--- config.mk ---
export PLATFORM = ihp-sg13g2
export DESIGN_NAME = maze_solve_ctrl_flat
export DESIGN_NICKNAME = d
export VERILOG_FILES = /design/src/rtl/maze_solve_ctrl_if.sv /design/src/rtl/maze_solve_ctrl.sv /design/src/flat_wrapper.sv
export SDC_FILE = /design/constraint.sdc
export NUM_CORES = 1
export LEC_CHECK = 0
export BUFFER_PORTS_ARGS = -buffer_cell sg13g2_buf_2
export CORE_MARGIN = 35
export CORE_UTILIZATION = 56
export DETAILED_ROUTE_END_ITERATION = 6
export HOLD_SLACK_MARGIN = 0.1
export PLACE_DENSITY = 0.82
export SLEW_MARGIN = 10
export SYNTH_ARGS = -nofsm -noshare
export SYNTH_HDL_FRONTEND = slang
export SYNTH_SLANG_ARGS = --single-unit
--- constraint.sdc ---
create_clock -name clk -period 1.35 [get_ports clk]
set_input_delay 0 -clock clk [delete_from_list [all_inputs] [get_ports clk]]
set_output_delay 0 -clock clk [all_outputs]
set_load 0.02 [all_outputs]
--- src/rtl/maze_solve_ctrl_if.sv ---
// Signal bundle between the maze solver sequencer and its environment:
// maze stream in, map store writes out, search core handshake, result port.
interface maze_solve_ctrl_if;
   logic       maze;
   logic       in_valid;
   logic       map_we;
   logic [7:0] map_addr;
   logic       map_wdata;
   logic       solve_start;
   logic       solve_abort;
   logic       solve_done;
   logic       solve_fail;
   logic       step_valid;
   logic [3:0] step_x;
   logic [3:0] step_y;
   logic       step_last;
   logic       step_ready;
   logic       busy;
   logic       out_valid;
   logic       maze_not_valid;
   logic [3:0] out_x;
   logic [3:0] out_y;

   modport master (
      output maze, in_valid, solve_done, solve_fail,
             step_valid, step_x, step_y, step_last,
      input  map_we, map_addr, map_wdata, solve_start, solve_abort,
             step_ready, busy, out_valid, maze_not_valid, out_x, out_y
   );

   modport slave (
      input  maze, in_valid, solve_done, solve_fail,
             step_valid, step_x, step_y, step_last,
      output map_we, map_addr, map_wdata, solve_start, solve_abort,
             step_ready, busy, out_valid, maze_not_valid, out_x, out_y
   );
endinterface

--- src/rtl/maze_solve_ctrl.sv ---
// Top-level sequencer of the 15x15 maze solver: loads the serial maze into the
// map store, screens entrance/exit, runs the search core with a timeout and forwards the path.
module maze_solve_ctrl #(
   parameter int N       = 15,
   parameter int TIMEOUT = 1023,
   parameter int TW      = 10
) (
   input logic              clk,
   input logic              rst_n,
   maze_solve_ctrl_if.slave bus
);

   localparam logic [7:0]    LAST_IDX     = 8'(N * N - 1);
   localparam logic [7:0]    ENTRY_IDX    = 8'(N + 1);
   localparam logic [7:0]    EXIT_IDX     = 8'((N - 2) * N + (N - 2));
   localparam logic [TW-1:0] TIMEOUT_LAST = TW'(TIMEOUT - 1);

   typedef enum logic [2:0] {
      IDLE,
      LOAD,
      CHECK,
      SOLVE,
      DRAIN,
      FAIL
   } state_t;

   state_t          state_q, state_d;
   logic [7:0]      bitCnt_q, bitCnt_d;
   logic            blocked_q, blocked_d;
   logic [TW-1:0]   timeoutCnt_q, timeoutCnt_d;
   logic            lastSeen_q, lastSeen_d;
   logic            mapWe_q, mapWe_d;
   logic [7:0]      mapAddr_q, mapAddr_d;
   logic            mapWdata_q, mapWdata_d;
   logic            outValid_q, outValid_d;
   logic            notValid_q, notValid_d;
   logic [3:0]      outX_q, outX_d;
   logic [3:0]      outY_q, outY_d;

   logic            capture;
   logic [7:0]      captureIdx;
   logic            solveStart;
   logic            solveAbort;
   logic            stepReady;

   always_ff @(posedge clk or negedge rst_n) begin
      if (!rst_n) begin
         state_q      <= IDLE;
         bitCnt_q     <= '0;
         blocked_q    <= 1'b0;
         timeoutCnt_q <= '0;
         lastSeen_q   <= 1'b0;
         mapWe_q      <= 1'b0;
         mapAddr_q    <= '0;
         mapWdata_q   <= 1'b0;
         outValid_q   <= 1'b0;
         notValid_q   <= 1'b0;
         outX_q       <= '0;
         outY_q       <= '0;
      end else begin
         state_q      <= state_d;
         bitCnt_q     <= bitCnt_d;
         blocked_q    <= blocked_d;
         timeoutCnt_q <= timeoutCnt_d;
         lastSeen_q   <= lastSeen_d;
         mapWe_q      <= mapWe_d;
         mapAddr_q    <= mapAddr_d;
         mapWdata_q   <= mapWdata_d;
         outValid_q   <= outValid_d;
         notValid_q   <= notValid_d;
         outX_q       <= outX_d;
         outY_q       <= outY_d;
      end
   end

   always_comb begin
      state_d      = state_q;
      bitCnt_d     = bitCnt_q;
      blocked_d    = blocked_q;
      timeoutCnt_d = timeoutCnt_q;
      lastSeen_d   = lastSeen_q;
      capture      = 1'b0;
      solveStart   = 1'b0;
      solveAbort   = 1'b0;
      stepReady    = 1'b0;
      outValid_d   = 1'b0;
      notValid_d   = 1'b0;
      outX_d       = '0;
      outY_d       = '0;

      case (state_q)
         IDLE: begin
            if (bus.in_valid) begin
               capture   = 1'b1;
               bitCnt_d  = 8'd1;
               blocked_d = 1'b0;
               state_d   = LOAD;
            end
         end
         LOAD: begin
            if (bus.in_valid) begin
               capture = 1'b1;
               if (bitCnt_q == LAST_IDX) begin
                  bitCnt_d = '0;
                  state_d  = CHECK;
               end else begin
                  bitCnt_d = bitCnt_q + 8'd1;
               end
            end
         end
         CHECK: begin
            if (blocked_q) begin
               outValid_d = 1'b1;
               notValid_d = 1'b1;
               state_d    = FAIL;
            end else begin
               solveStart   = 1'b1;
               timeoutCnt_d = '0;
               state_d      = SOLVE;
            end
         end
         SOLVE: begin
            // A simultaneous done and fail is treated as a failure.
            timeoutCnt_d = timeoutCnt_q + 1'b1;
            if (bus.solve_fail) begin
               outValid_d = 1'b1;
               notValid_d = 1'b1;
               state_d    = FAIL;
            end else if (bus.solve_done) begin
               lastSeen_d = 1'b0;
               state_d    = DRAIN;
            end else if (timeoutCnt_q == TIMEOUT_LAST) begin
               solveAbort = 1'b1;
               outValid_d = 1'b1;
               notValid_d = 1'b1;
               state_d    = FAIL;
            end
         end
         DRAIN: begin
            // Stay one extra cycle after the final step so busy covers its output.
            if (lastSeen_q) begin
               lastSeen_d = 1'b0;
               state_d    = IDLE;
            end else begin
               stepReady = 1'b1;
               if (bus.step_valid) begin
                  outValid_d = 1'b1;
                  outX_d     = bus.step_x;
                  outY_d     = bus.step_y;
                  lastSeen_d = bus.step_last;
               end
            end
         end
         FAIL: begin
            state_d = IDLE;
         end
         default: begin
            state_d = IDLE;
         end
      endcase

      captureIdx = (state_q == IDLE) ? 8'd0 : bitCnt_q;
      if (capture && bus.maze && (captureIdx == ENTRY_IDX || captureIdx == EXIT_IDX)) begin
         blocked_d = 1'b1;
      end
      mapWe_d    = capture;
      mapAddr_d  = capture ? captureIdx : mapAddr_q;
      mapWdata_d = capture ? bus.maze : mapWdata_q;
   end

   assign bus.map_we         = mapWe_q;
   assign bus.map_addr       = mapAddr_q;
   assign bus.map_wdata      = mapWdata_q;
   assign bus.solve_start    = solveStart;
   assign bus.solve_abort    = solveAbort;
   assign bus.step_ready     = stepReady;
   assign bus.busy           = (state_q != IDLE);
   assign bus.out_valid      = outValid_q;
   assign bus.maze_not_valid = notValid_q;
   assign bus.out_x          = outX_q;
   assign bus.out_y          = outY_q;

endmodule

--- src/flat_wrapper.sv ---
// flat-port wrapper written by rule: the top's interface ports become plain ports
module maze_solve_ctrl_flat 
#(
   parameter int N       = 15,
   parameter int TIMEOUT = 1023,
   parameter int TW      = 10
)
  (clk, rst_n, bus_maze, bus_in_valid, bus_solve_done, bus_solve_fail, bus_step_valid, bus_step_x, bus_step_y, bus_step_last, bus_map_we, bus_map_addr, bus_map_wdata, bus_solve_start, bus_solve_abort, bus_step_ready, bus_busy, bus_out_valid, bus_maze_not_valid, bus_out_x, bus_out_y);
  maze_solve_ctrl_if bus_i ();
  input logic clk;
  input logic rst_n;
  input wire logic [$bits(bus_i.maze)-1:0] bus_maze;
  input wire logic [$bits(bus_i.in_valid)-1:0] bus_in_valid;
  input wire logic [$bits(bus_i.solve_done)-1:0] bus_solve_done;
  input wire logic [$bits(bus_i.solve_fail)-1:0] bus_solve_fail;
  input wire logic [$bits(bus_i.step_valid)-1:0] bus_step_valid;
  input wire logic [$bits(bus_i.step_x)-1:0] bus_step_x;
  input wire logic [$bits(bus_i.step_y)-1:0] bus_step_y;
  input wire logic [$bits(bus_i.step_last)-1:0] bus_step_last;
  output wire logic [$bits(bus_i.map_we)-1:0] bus_map_we;
  output wire logic [$bits(bus_i.map_addr)-1:0] bus_map_addr;
  output wire logic [$bits(bus_i.map_wdata)-1:0] bus_map_wdata;
  output wire logic [$bits(bus_i.solve_start)-1:0] bus_solve_start;
  output wire logic [$bits(bus_i.solve_abort)-1:0] bus_solve_abort;
  output wire logic [$bits(bus_i.step_ready)-1:0] bus_step_ready;
  output wire logic [$bits(bus_i.busy)-1:0] bus_busy;
  output wire logic [$bits(bus_i.out_valid)-1:0] bus_out_valid;
  output wire logic [$bits(bus_i.maze_not_valid)-1:0] bus_maze_not_valid;
  output wire logic [$bits(bus_i.out_x)-1:0] bus_out_x;
  output wire logic [$bits(bus_i.out_y)-1:0] bus_out_y;
  assign bus_i.maze = bus_maze;
  assign bus_i.in_valid = bus_in_valid;
  assign bus_i.solve_done = bus_solve_done;
  assign bus_i.solve_fail = bus_solve_fail;
  assign bus_i.step_valid = bus_step_valid;
  assign bus_i.step_x = bus_step_x;
  assign bus_i.step_y = bus_step_y;
  assign bus_i.step_last = bus_step_last;
  assign bus_map_we = bus_i.map_we;
  assign bus_map_addr = bus_i.map_addr;
  assign bus_map_wdata = bus_i.map_wdata;
  assign bus_solve_start = bus_i.solve_start;
  assign bus_solve_abort = bus_i.solve_abort;
  assign bus_step_ready = bus_i.step_ready;
  assign bus_busy = bus_i.busy;
  assign bus_out_valid = bus_i.out_valid;
  assign bus_maze_not_valid = bus_i.maze_not_valid;
  assign bus_out_x = bus_i.out_x;
  assign bus_out_y = bus_i.out_y;
  maze_solve_ctrl #(.N(N), .TIMEOUT(TIMEOUT), .TW(TW)) u_core (.clk(clk), .rst_n(rst_n), .bus(bus_i));
endmodule
==> results of run 1 <==
## timing repair
item                                   CTS  global route
hold buffers                            16             0
setup endpoints to repair                0             4
setup buffers                            0             2
gates resized for setup                  0             4
endpoints found under the hold margin   25             0
## state kept, by name, summed over array words and instances (netlist names), 3 cells and up
signal	count
u_core.bus.out_x	4
u_core.bus.map_addr	8
u_core.bus.out_y	4
u_core.state_q	3
u_core.bitCnt_q	8
u_core.timeoutCnt_q	10
## through the flow
step                      worst slack [ps]  utilization
after floorplan                        341            -
after global placement                 277        0.646
after detailed placement               228        0.646
after CTS                             60.7        0.710
after global routing                 -1.32        0.714
final                                 43.9        0.714
## per-layer routing
layer	track usage	share of wire
Metal5	0	0.0015
Metal4	0	0.022
Metal2	0.114	0.54
Metal3	0.0705	0.43
## layout by cell type, fill, tap and decap left out, drive strengths merged, types with 8 or more instances in the layout
| cell | n |
|---|---|
| a21oi | 8 |
| dfrbpq | 43 |
| buf | 72 |
| dlygate4sd3 | 16 |
| o21ai | 28 |
| nor2b | 9 |
| and2 | 14 |
| inv | 22 |
| nand2 | 19 |
| nand3 | 20 |
| nor3 | 10 |
## worst paths after layout
path                                             start                endpoint  slack, ps
worst max-delay path                 u_core.state_q[0]       u_core.lastSeen_q         40
worst max register to register       u_core.state_q[0]       u_core.lastSeen_q         40
min in group asynchronous                        rst_n     u_core.bus.out_x[2]        390
worst min-delay path                    bus_solve_done       u_core.state_q[0]        210
worst min register to register  u_core.bus.map_addr[4]  u_core.bus.map_addr[4]        300
max in group asynchronous                        rst_n    u_core.bus.map_wdata        510
## report_power, final
| group | internal, W | switching, W |
|---|---|---|
| clock network | 0.000256 | 0.000289 |
| logic | 0.000147 | 0.000174 |
| registers | 0.00191 | 0.0000936 |
## worst max-delay path, cell delays in order (launching register included)
cell,delay (ps)
sg13g2_dfrbpq_2,230
sg13g2_buf_1,120
sg13g2_nor4_2,220
sg13g2_nand2_2,120
sg13g2_o21ai_1,110
sg13g2_dlygate4sd3_1,390
## cell type report
| cell class | instances | area [sq um] |
|---|---|---|
| multi-input cells | 155 | 1520 |
| fillers | 303 | 1870 |
| flip-flops and latches | 43 | 2110 |
| clock buffers | 9 | 131 |
| clock inverters | 5 | 27.2 |
| inverters | 17 | 99.8 |
| repair buffers | 79 | 798 |
## kinds of logic after synthesis
| group | after synthesis |
|---|---|
| simple gates | 110 |
| flops | 43 |
| compound gates | 41 |
| buf+inv | 28 |
| xor+xnor | 3 |
| mux | 1 |
==> summary.md, run 1 <==
### Yosys
- **share of the synthesized netlist area taken by xor and xnor gates** 0.0113
- **share of the synthesized area in compound gates (AO/OA/AOI/OAI)** 0.101
- **share of synthesized area occupied by flip-flops and latches** 0.548
- **largest family of logic cells by synthesized area** simple AND/OR/NAND/NOR gates
- **mux share of post-synthesis cell area** 0.00472
- **number of register bits inferred by synthesis** 43
- **total nets after synthesis** 242
- **synthesized instance count** 226
- **Post-synth top cells** sg13g2_dfrbpq_1 (43), sg13g2_o21ai_1 (28), sg13g2_nand3_1 (20), sg13g2_nand2_1 (19), sg13g2_inv_1 (16)
- **Synth area leaders** sg13g2_dfrbpq_1 (55%), sg13g2_o21ai_1 (6.6%), sg13g2_nand3_1 (4.7%), sg13g2_nand2_1 (3.6%), sg13g2_and2_1 (3.3%)
- **largest area contributor in the synthesized netlist** sg13g2_dfrbpq_1
- **distinct cell type count of the synthesized netlist** 32
- **Syn Area/Cell** 17.0 sq um
- **top-count cell post-synth** sg13g2_dfrbpq_1
- **predominant post-synthesis flop cell** sg13g2_dfrbpq_1
- **simple-gate share of the synthesized area** 0.276
- **proportion of netlist area held by the largest area contributor** 0.548
- **total standard cell area after synthesis** 0.00384 sq mm
- **count of yosys warnings during synthesis** 1

### Route
- **routed wire length** 8080 microns
- **total Metal3 wirelength after detailed routing** 3500 microns
- **total via count after detailed routing** 1890
- **drc violations** 0
- **average vias per placed instance** 6.14
- **number of nets still failing antenna checks after routing** 0
- **TritonRoute pass-1 iters** 4
- **wire per inst** 26.2 microns
- **Routed Metal4 length** 181 microns
- **DRC marker count from the first detailed-route iteration** 116
- **detailed-routing wirelength on Metal2** 4380 microns

### Timing
- **actual slew at the worst max-slew pin** 259 ps
- **fraction of the cycle the final worst path needs** 0.968
- **Slew Viols, Final** 0
- **skew final** 7.20 ps
- **Post-Route Setup TNS** 0 ps
- **Finish-stage setup viols** 0
- **Final Hold Vio Count** 0
- **number of max-fanout violations in the final report** 0
- **Fmax achieved** 766 MHz
- **relative slew slack** 0.897
- **post-layout min period** 1310 ps
- **final-layout worst hold slack** 214 ps

### Die
- **core area** 0.00655 sq mm
- **Well-Tap Cells** 0
- **height of the chip** 153 microns
- **io pins** 40
- **area of the die** 0.0234 sq mm
- **# rows** 21
- **initial standard-cell utilization of the core** 0.586
- **Die Width** 153 microns

### Clock network
- **clock tree root buffer cell** sg13g2_buf_4
- **Num CTS Buffers** 9
- **number of H-tree branching levels** 3
- **CTS tree** done
- **Clock Latency Late Sink** 230 ps
- **maximum count of clock buffers along a single path** 2
- **Num Clock Sinks** 43
- **Worst-path clk slew** 50 ps

### GRT
- **vias in the first global route** 1834
- **grt total ovfl** 0
- **largest net degree at the start of global routing** 9
- **global-route wire length before repair** 12000 microns
- **antenna violations before repair** 0
- **aggregate global-route resource usage** 0.0452

### Worst setup path
- **largest fanout on the critical path** 7
- **worst path required time** 1470 ps
- **number of cell instances on the worst register-to-register path** 5
- **kind of start point of the critical path** flip-flop
- **Crit path arrival time** 1420 ps
- **kind of critical path** reg2reg
- **critical path capture point type** flip-flop

### Placement
- **Placed Instance Area** 0.00423 sq mm
- **detailed placer's ending HPWL** 5680 microns
- **I/O Buffers** 39
- **Cells after DPL** 276
- **GPL Wtd Cong** 0.523

### Power and ir drop
- **areal power density over the cells** 612 mW/mm^2
- **Max IR drop VDD** 4.03 mV
- **total power** 0.00287 W
- **leakage power total** 147 nW

### Cells and area
- **area delta synth->final** 21.9%
- **summed area of non-filler cells in the final layout** 0.00468 sq mm
- **fin nets** 321
- **fraction of final layout cells with drive strength greater than 1** 0.195
- **post-route insts no fill** 308
- **Inserted Diodes** 0

### Hold path
- **classification of the worst-slack hold path** in2reg
- **worst hold stages** 4

### Run
- **total of max-cap violations** 0

### Status
- **outcome** complete, no violations

Power figures use the tool's default switching activity.
==> inputs of run 2 (changes only) <==
Settings changed: CAP_MARGIN set to 25, GPL_TIMING_DRIVEN set to 0.
==> run 2 against run 1 <==
  * Clock-buffer cell count unchanged
  * Power increased by 0.50%
  * Critical path depth up 1
  * Register-to-register slack better by 40 ps
  * Clock skew fell by 2.3 ps
  * Sequential power about the same
  * Worst setup slack gained 36 ps
  * Flip-flop and latch count is the same
  * Via count is 0.53% lower
  * Die area unchanged
  * Wire length rose by 4.6%
  * Cell count up 1.3%
==> summary.md, run 2 (synthesized netlist as in run 1, its figures left out) <==
### Timing
- **Final Hold Vio Count** 0
- **actual slew at the worst max-slew pin** 280 ps
- **relative slew slack** 0.888
- **setup repair after global routing missed its margin** no
- **Fmax achieved** 787 MHz
- **post-layout min period** 1270 ps
- **skew final** 4.87 ps
- **fraction of the cycle the final worst path needs** 0.941
- **Slew Viols, Final** 0
- **number of max-fanout violations in the final report** 0
- **Finish-stage setup viols** 0

### Route
- **DRC marker count from the first detailed-route iteration** 164
- **total via count after detailed routing** 1880
- **Routed Metal4 length** 193 microns
- **wire per inst** 27.1 microns
- **TritonRoute pass-1 iters** 4
- **detailed-routing wirelength on Metal2** 4580 microns
- **number of nets still failing antenna checks after routing** 0
- **average vias per placed instance** 6.03
- **drc violations** 0
- **total Metal3 wirelength after detailed routing** 3650 microns
- **routed wire length** 8450 microns

### Power and ir drop
- **leakage power total** 146 nW
- **areal power density over the cells** 607 mW/mm^2
- **Max IR drop VDD** 3.20 mV
- **total power** 0.00288 W

### Clock network
- **Worst-path clk slew** 40 ps
- **clock tree root buffer cell** sg13g2_buf_4
- **Num CTS Buffers** 9
- **Num Clock Sinks** 43
- **maximum count of clock buffers along a single path** 2
- **CTS tree** done
- **number of H-tree branching levels** 3
- **Clock Latency Late Sink** 230 ps

### Die
- **height of the chip** 153 microns
- **initial standard-cell utilization of the core** 0.586
- **Die Width** 153 microns
- **core area** 0.00655 sq mm
- **Well-Tap Cells** 0
- **area of the die** 0.0234 sq mm
- **# rows** 21
- **io pins** 40

### Worst setup path
- **kind of critical path** reg2reg
- **critical path capture point type** flip-flop
- **critical path capture point** u_core.bitCnt_q[7]
- **reg-to-reg critical path endpoint** u_core.bitCnt_q[7]
- **Crit path arrival time** 1370 ps
- **origin of the worst setup path** u_core.bitCnt_q[0]
- **worst path required time** 1450 ps
- **FF-to-FF Start** u_core.bitCnt_q[0]
- **kind of start point of the critical path** flip-flop
- **number of cell instances on the worst register-to-register path** 6
- **largest fanout on the critical path** 8
- **worst reg2reg setup slack** 80 ps

### Cells and area
- **max reg flops** 10
- **fin nets** 325
- **Inserted Diodes** 0
- **utilization after layout** 0.724
- **most used cells in the layout excluding fill and tap cells** sg13g2_buf_2 (47), sg13g2_dfrbpq_1 (42), sg13g2_o21ai_1 (28), sg13g2_inv_1 (20), sg13g2_nand3_1 (20)
- **most common library cell in the layout ignoring fill and taps** sg13g2_buf_2
- **area delta synth->final** 23.5%
- **fraction of final layout cells with drive strength greater than 1** 0.221
- **register with the highest flop count** u_core.timeoutCnt_q

### GRT
- **vias in the first global route** 1855
- **antenna violations before repair** 0
- **grt total ovfl** 0
- **aggregate global-route resource usage** 0.0482
- **global-route wire length before repair** 12800 microns
- **largest net degree at the start of global routing** 9

### Status
- **outcome** complete, no violations

### Hold path
- **classification of the worst-slack hold path** in2async

### Run
- **total of max-cap violations** 0

### Placement
- **detailed placer's ending HPWL** 6070 microns
- **GPL Wtd Cong** 0.527
- **I/O Buffers** 39

run 2: changes by cell type in the layout (fill, tap and decap cells not counted), sizes merged:
cell	before	now
dlygate4sd3	16	14
buf	72	78
run 2: worst max-delay path: stages, from the launching register on:
cell and delay, ps:
sg13g2_dfrbpq_1 190, sg13g2_buf_8 70, sg13g2_buf_1 150, sg13g2_nand4_1 290, sg13g2_nor4_1 220, sg13g2_xnor2_1 160
sg13g2_nor2_1 60
run 2: timing repair:
action                     CTS  global route
pin swaps                    0             2
setup buffers                0             1
gates resized for setup      3             4
hold endpoints to repair    19             0
hold buffers                14             0
setup endpoints to repair    7             6
gates cloned                 0             0
run 2: metrics by stage:
step,cell area (sq um),instances,hold WS [ps],setup WS (ps),TNS (ps)
floorplan,3840,226,86.5,341,0
global route,4740,312,116,5.87,0
CTS,4730,311,113,30.2,0
global placement,4190,265,150,275,0
detailed placement,4330,283,152,-40.4,-80.3
finish,4740,312,118,79.4,0
run 2: layout make-up:
cell class	count	area, sq um
timing repair buffer	72	726
buffer	11	129
fill	292	1810
clock inverter	5	27.2
sequential	43	2110
clock buffer	9	131
inverter	17	99.8
multi-input combinational	155	1520
run 2: power by group:
| group | total (W) | switching (W) | internal, W |
|---|---|---|---|
| clock | 0.000540 | 0.000284 | 0.000256 |
| combinational | 0.000338 | 0.000181 | 0.000157 |
| sequential | 0.00200 | 0.0000966 | 0.00191 |
| total | 0.00288 | 0.000561 | 0.00232 |
run 2: how the worst min path moves through the flow:
stage	cells past startpoint	startpoint	slack, ps	end
after global routing	2	rst_n	120	u_core.bus.map_addr[1]
after floorplan	1	bus_step_x[0]	90	u_core.bus.out_x[0]
after global placement	2	bus_step_x[2]	150	u_core.bus.out_x[2]
after CTS	2	rst_n	110	u_core.bus.map_addr[1]
after detailed placement	2	bus_step_x[2]	150	u_core.bus.out_x[2]
final	2	rst_n	120	u_core.bus.map_addr[2]
run 2: per-layer routing:
| metal | track usage | up-vias | share of wire |
|---|---|---|---|
| Metal1 | - | 989 | - |
| Metal2 | 0.123 | 855 | 0.54 |
| Metal3 | 0.0739 | 34 | 0.43 |
| Metal4 | 0.000745 | 2 | 0.023 |
| Metal5 | 0 | - | 0.0027 |
==> inputs of run 3 (changes only) <==
Settings changed: REMOVE_ABC_BUFFERS set to 1.
==> run 3 against run 2 <==
  * First-iteration DRC count shrank 20%
  * Cell area shrank 0.92%
  * Die area is the same
  * Wire length grew 2.0%
  * Sequential power is essentially flat
  * Global-route usage shrank 0.10 points
  * Power grew 0.49%
  * Utilization shrank 0.66 points
  * Cell count shrank 1.3%
  * Flip-flop and latch count is the same
  * Clock-buffer cell count is the same
==> summary.md, run 3 (synthesized netlist as in run 1, its figures left out) <==
### Worst setup path
- **number of cell instances on the worst register-to-register path** 5
- **origin of the worst setup path** u_core.state_q[2]
- **reg-to-reg critical path endpoint** u_core.lastSeen_q
- **FF-to-FF Start** u_core.state_q[2]
- **critical path capture point** u_core.lastSeen_q
- **kind of critical path** reg2reg
- **worst path required time** 1460 ps
- **largest fanout on the critical path** 6
- **worst reg2reg setup slack** 50 ps
- **critical path capture point type** flip-flop
- **Crit path arrival time** 1410 ps
- **kind of start point of the critical path** flip-flop

### Power and ir drop
- **Max IR drop VDD** 4.34 mV
- **leakage power total** 148 nW
- **total power** 0.00289 W
- **areal power density over the cells** 616 mW/mm^2

### Timing
- **number of max-fanout violations in the final report** 0
- **fraction of the cycle the final worst path needs** 0.960
- **final-layout worst hold slack** 300 ps
- **Post-Route Setup TNS** 0 ps
- **Fmax achieved** 772 MHz
- **Finish-stage setup viols** 0
- **actual slew at the worst max-slew pin** 285 ps
- **relative slew slack** 0.886
- **post-layout min period** 1300 ps
- **Final Hold Vio Count** 0
- **Slew Viols, Final** 0
- **skew final** 7.54 ps

### GRT
- **aggregate global-route resource usage** 0.0471
- **grt total ovfl** 0
- **largest net degree at the start of global routing** 9
- **antenna violations before repair** 0
- **global-route wire length before repair** 12700 microns
- **vias in the first global route** 1904

### Clock network
- **Num CTS Buffers** 9
- **CTS tree** done
- **Num Clock Sinks** 43
- **clock tree root buffer cell** sg13g2_buf_4
- **Worst-path clk slew** 50 ps
- **maximum count of clock buffers along a single path** 2
- **Clock Latency Late Sink** 230 ps
- **number of H-tree branching levels** 3

### Cells and area
- **area occupied by registers** 0.00211 sq mm
- **register with the highest flop count** u_core.timeoutCnt_q
- **fin nets** 321
- **multi-input gate area in the final layout** 0.00153 sq mm
- **summed area of non-filler cells in the final layout** 0.00470 sq mm
- **most used cells in the layout excluding fill and tap cells** sg13g2_buf_2 (42), sg13g2_dfrbpq_1 (42), sg13g2_o21ai_1 (28), sg13g2_inv_1 (21), sg13g2_nand3_1 (20)
- **Inserted Diodes** 0
- **max reg flops** 10
- **Layout fillers** 295
- **area delta synth->final** 22.4%
- **utilization after layout** 0.717
- **fraction of final layout cells with drive strength greater than 1** 0.205

### Hold path
- **classification of the worst-slack hold path** reg2reg
- **start point of the worst min-delay path** u_core.bus.map_addr[5]
- **worst hold stages** 2

### Route
- **total via count after detailed routing** 2002
- **drc violations** 0
- **TritonRoute pass-1 iters** 4
- **routed wire length** 8610 microns
- **wire per inst** 28.0 microns
- **DRC marker count from the first detailed-route iteration** 132
- **number of nets still failing antenna checks after routing** 0
- **average vias per placed instance** 6.50

### Status
- **outcome** complete, no violations

### Placement
- **Placed Instance Area** 0.00422 sq mm
- **I/O Buffers** 39
- **detailed placer's ending HPWL** 5810 microns
- **GPL Wtd Cong** 0.500

### Die
- **initial standard-cell utilization of the core** 0.586
- **area of the die** 0.0234 sq mm
- **core area** 0.00655 sq mm
- **Well-Tap Cells** 0
- **io pins** 40
- **# rows** 21
- **height of the chip** 153 microns
- **Die Width** 153 microns

### Run
- **total of max-cap violations** 0

-- run 3: per-layer routing --
metal	wire length, microns	share of wire	track usage
Metal5	0	0	0
Metal2	4940	0.57	0.131
Metal3	3180	0.37	0.0646
Metal4	498	0.058	0
-- run 3: cell type report --
cell class | instances | area share
multi-input cells | 155 | 0.325
repair buffers | 79 | 0.172
clock buffers | 9 | 0.0278
clock inverters | 5 | 0.00579
flip-flops and latches | 43 | 0.448
inverters | 17 | 0.0208
-- run 3: per-stage QoR --
stage | instances | setup slack, ps
final | 308 | 54.1
after global routing | 308 | -22.6
after CTS | 304 | 27.2
after detailed placement | 275 | -301
after global placement | 254 | -177
after floorplan | 215 | 163
-- run 3: what timing repair did --
action                                  4_1_cts  5_1_grt
setup buffers                                 0        4
pin swaps                                     0        3
hold buffers                                 16        0
endpoints found under the setup margin       12        6
resized for setup                             7        4
endpoints found under the hold margin        20        0
-- run 3: where the power goes --
part | switching, W | total, W | internal, W
Combinational | 0.000183 | 0.000334 | 0.000150
Clock | 0.000303 | 0.000559 | 0.000256
Sequential | 0.0000963 | 0.00200 | 0.00190
-- run 3: worst max-delay path, cell delays in order (launching register included) --
cell,delay [ps]
sg13g2_dfrbpq_1,230
sg13g2_inv_1,100
sg13g2_nor4_2,250
sg13g2_nand2_2,110
sg13g2_o21ai_1,100
sg13g2_dlygate4sd3_1,390
-- run 3: worst min-delay path by stage --
stage                                        end  slack (ps)
final                     u_core.bus.map_addr[5]         300
after global routing         u_core.bus.out_y[0]         280
after CTS                    u_core.bus.out_x[0]         280
after detailed placement     u_core.bus.out_x[0]         150
after global placement       u_core.bus.out_y[1]         150
after floorplan              u_core.bus.out_x[0]          90
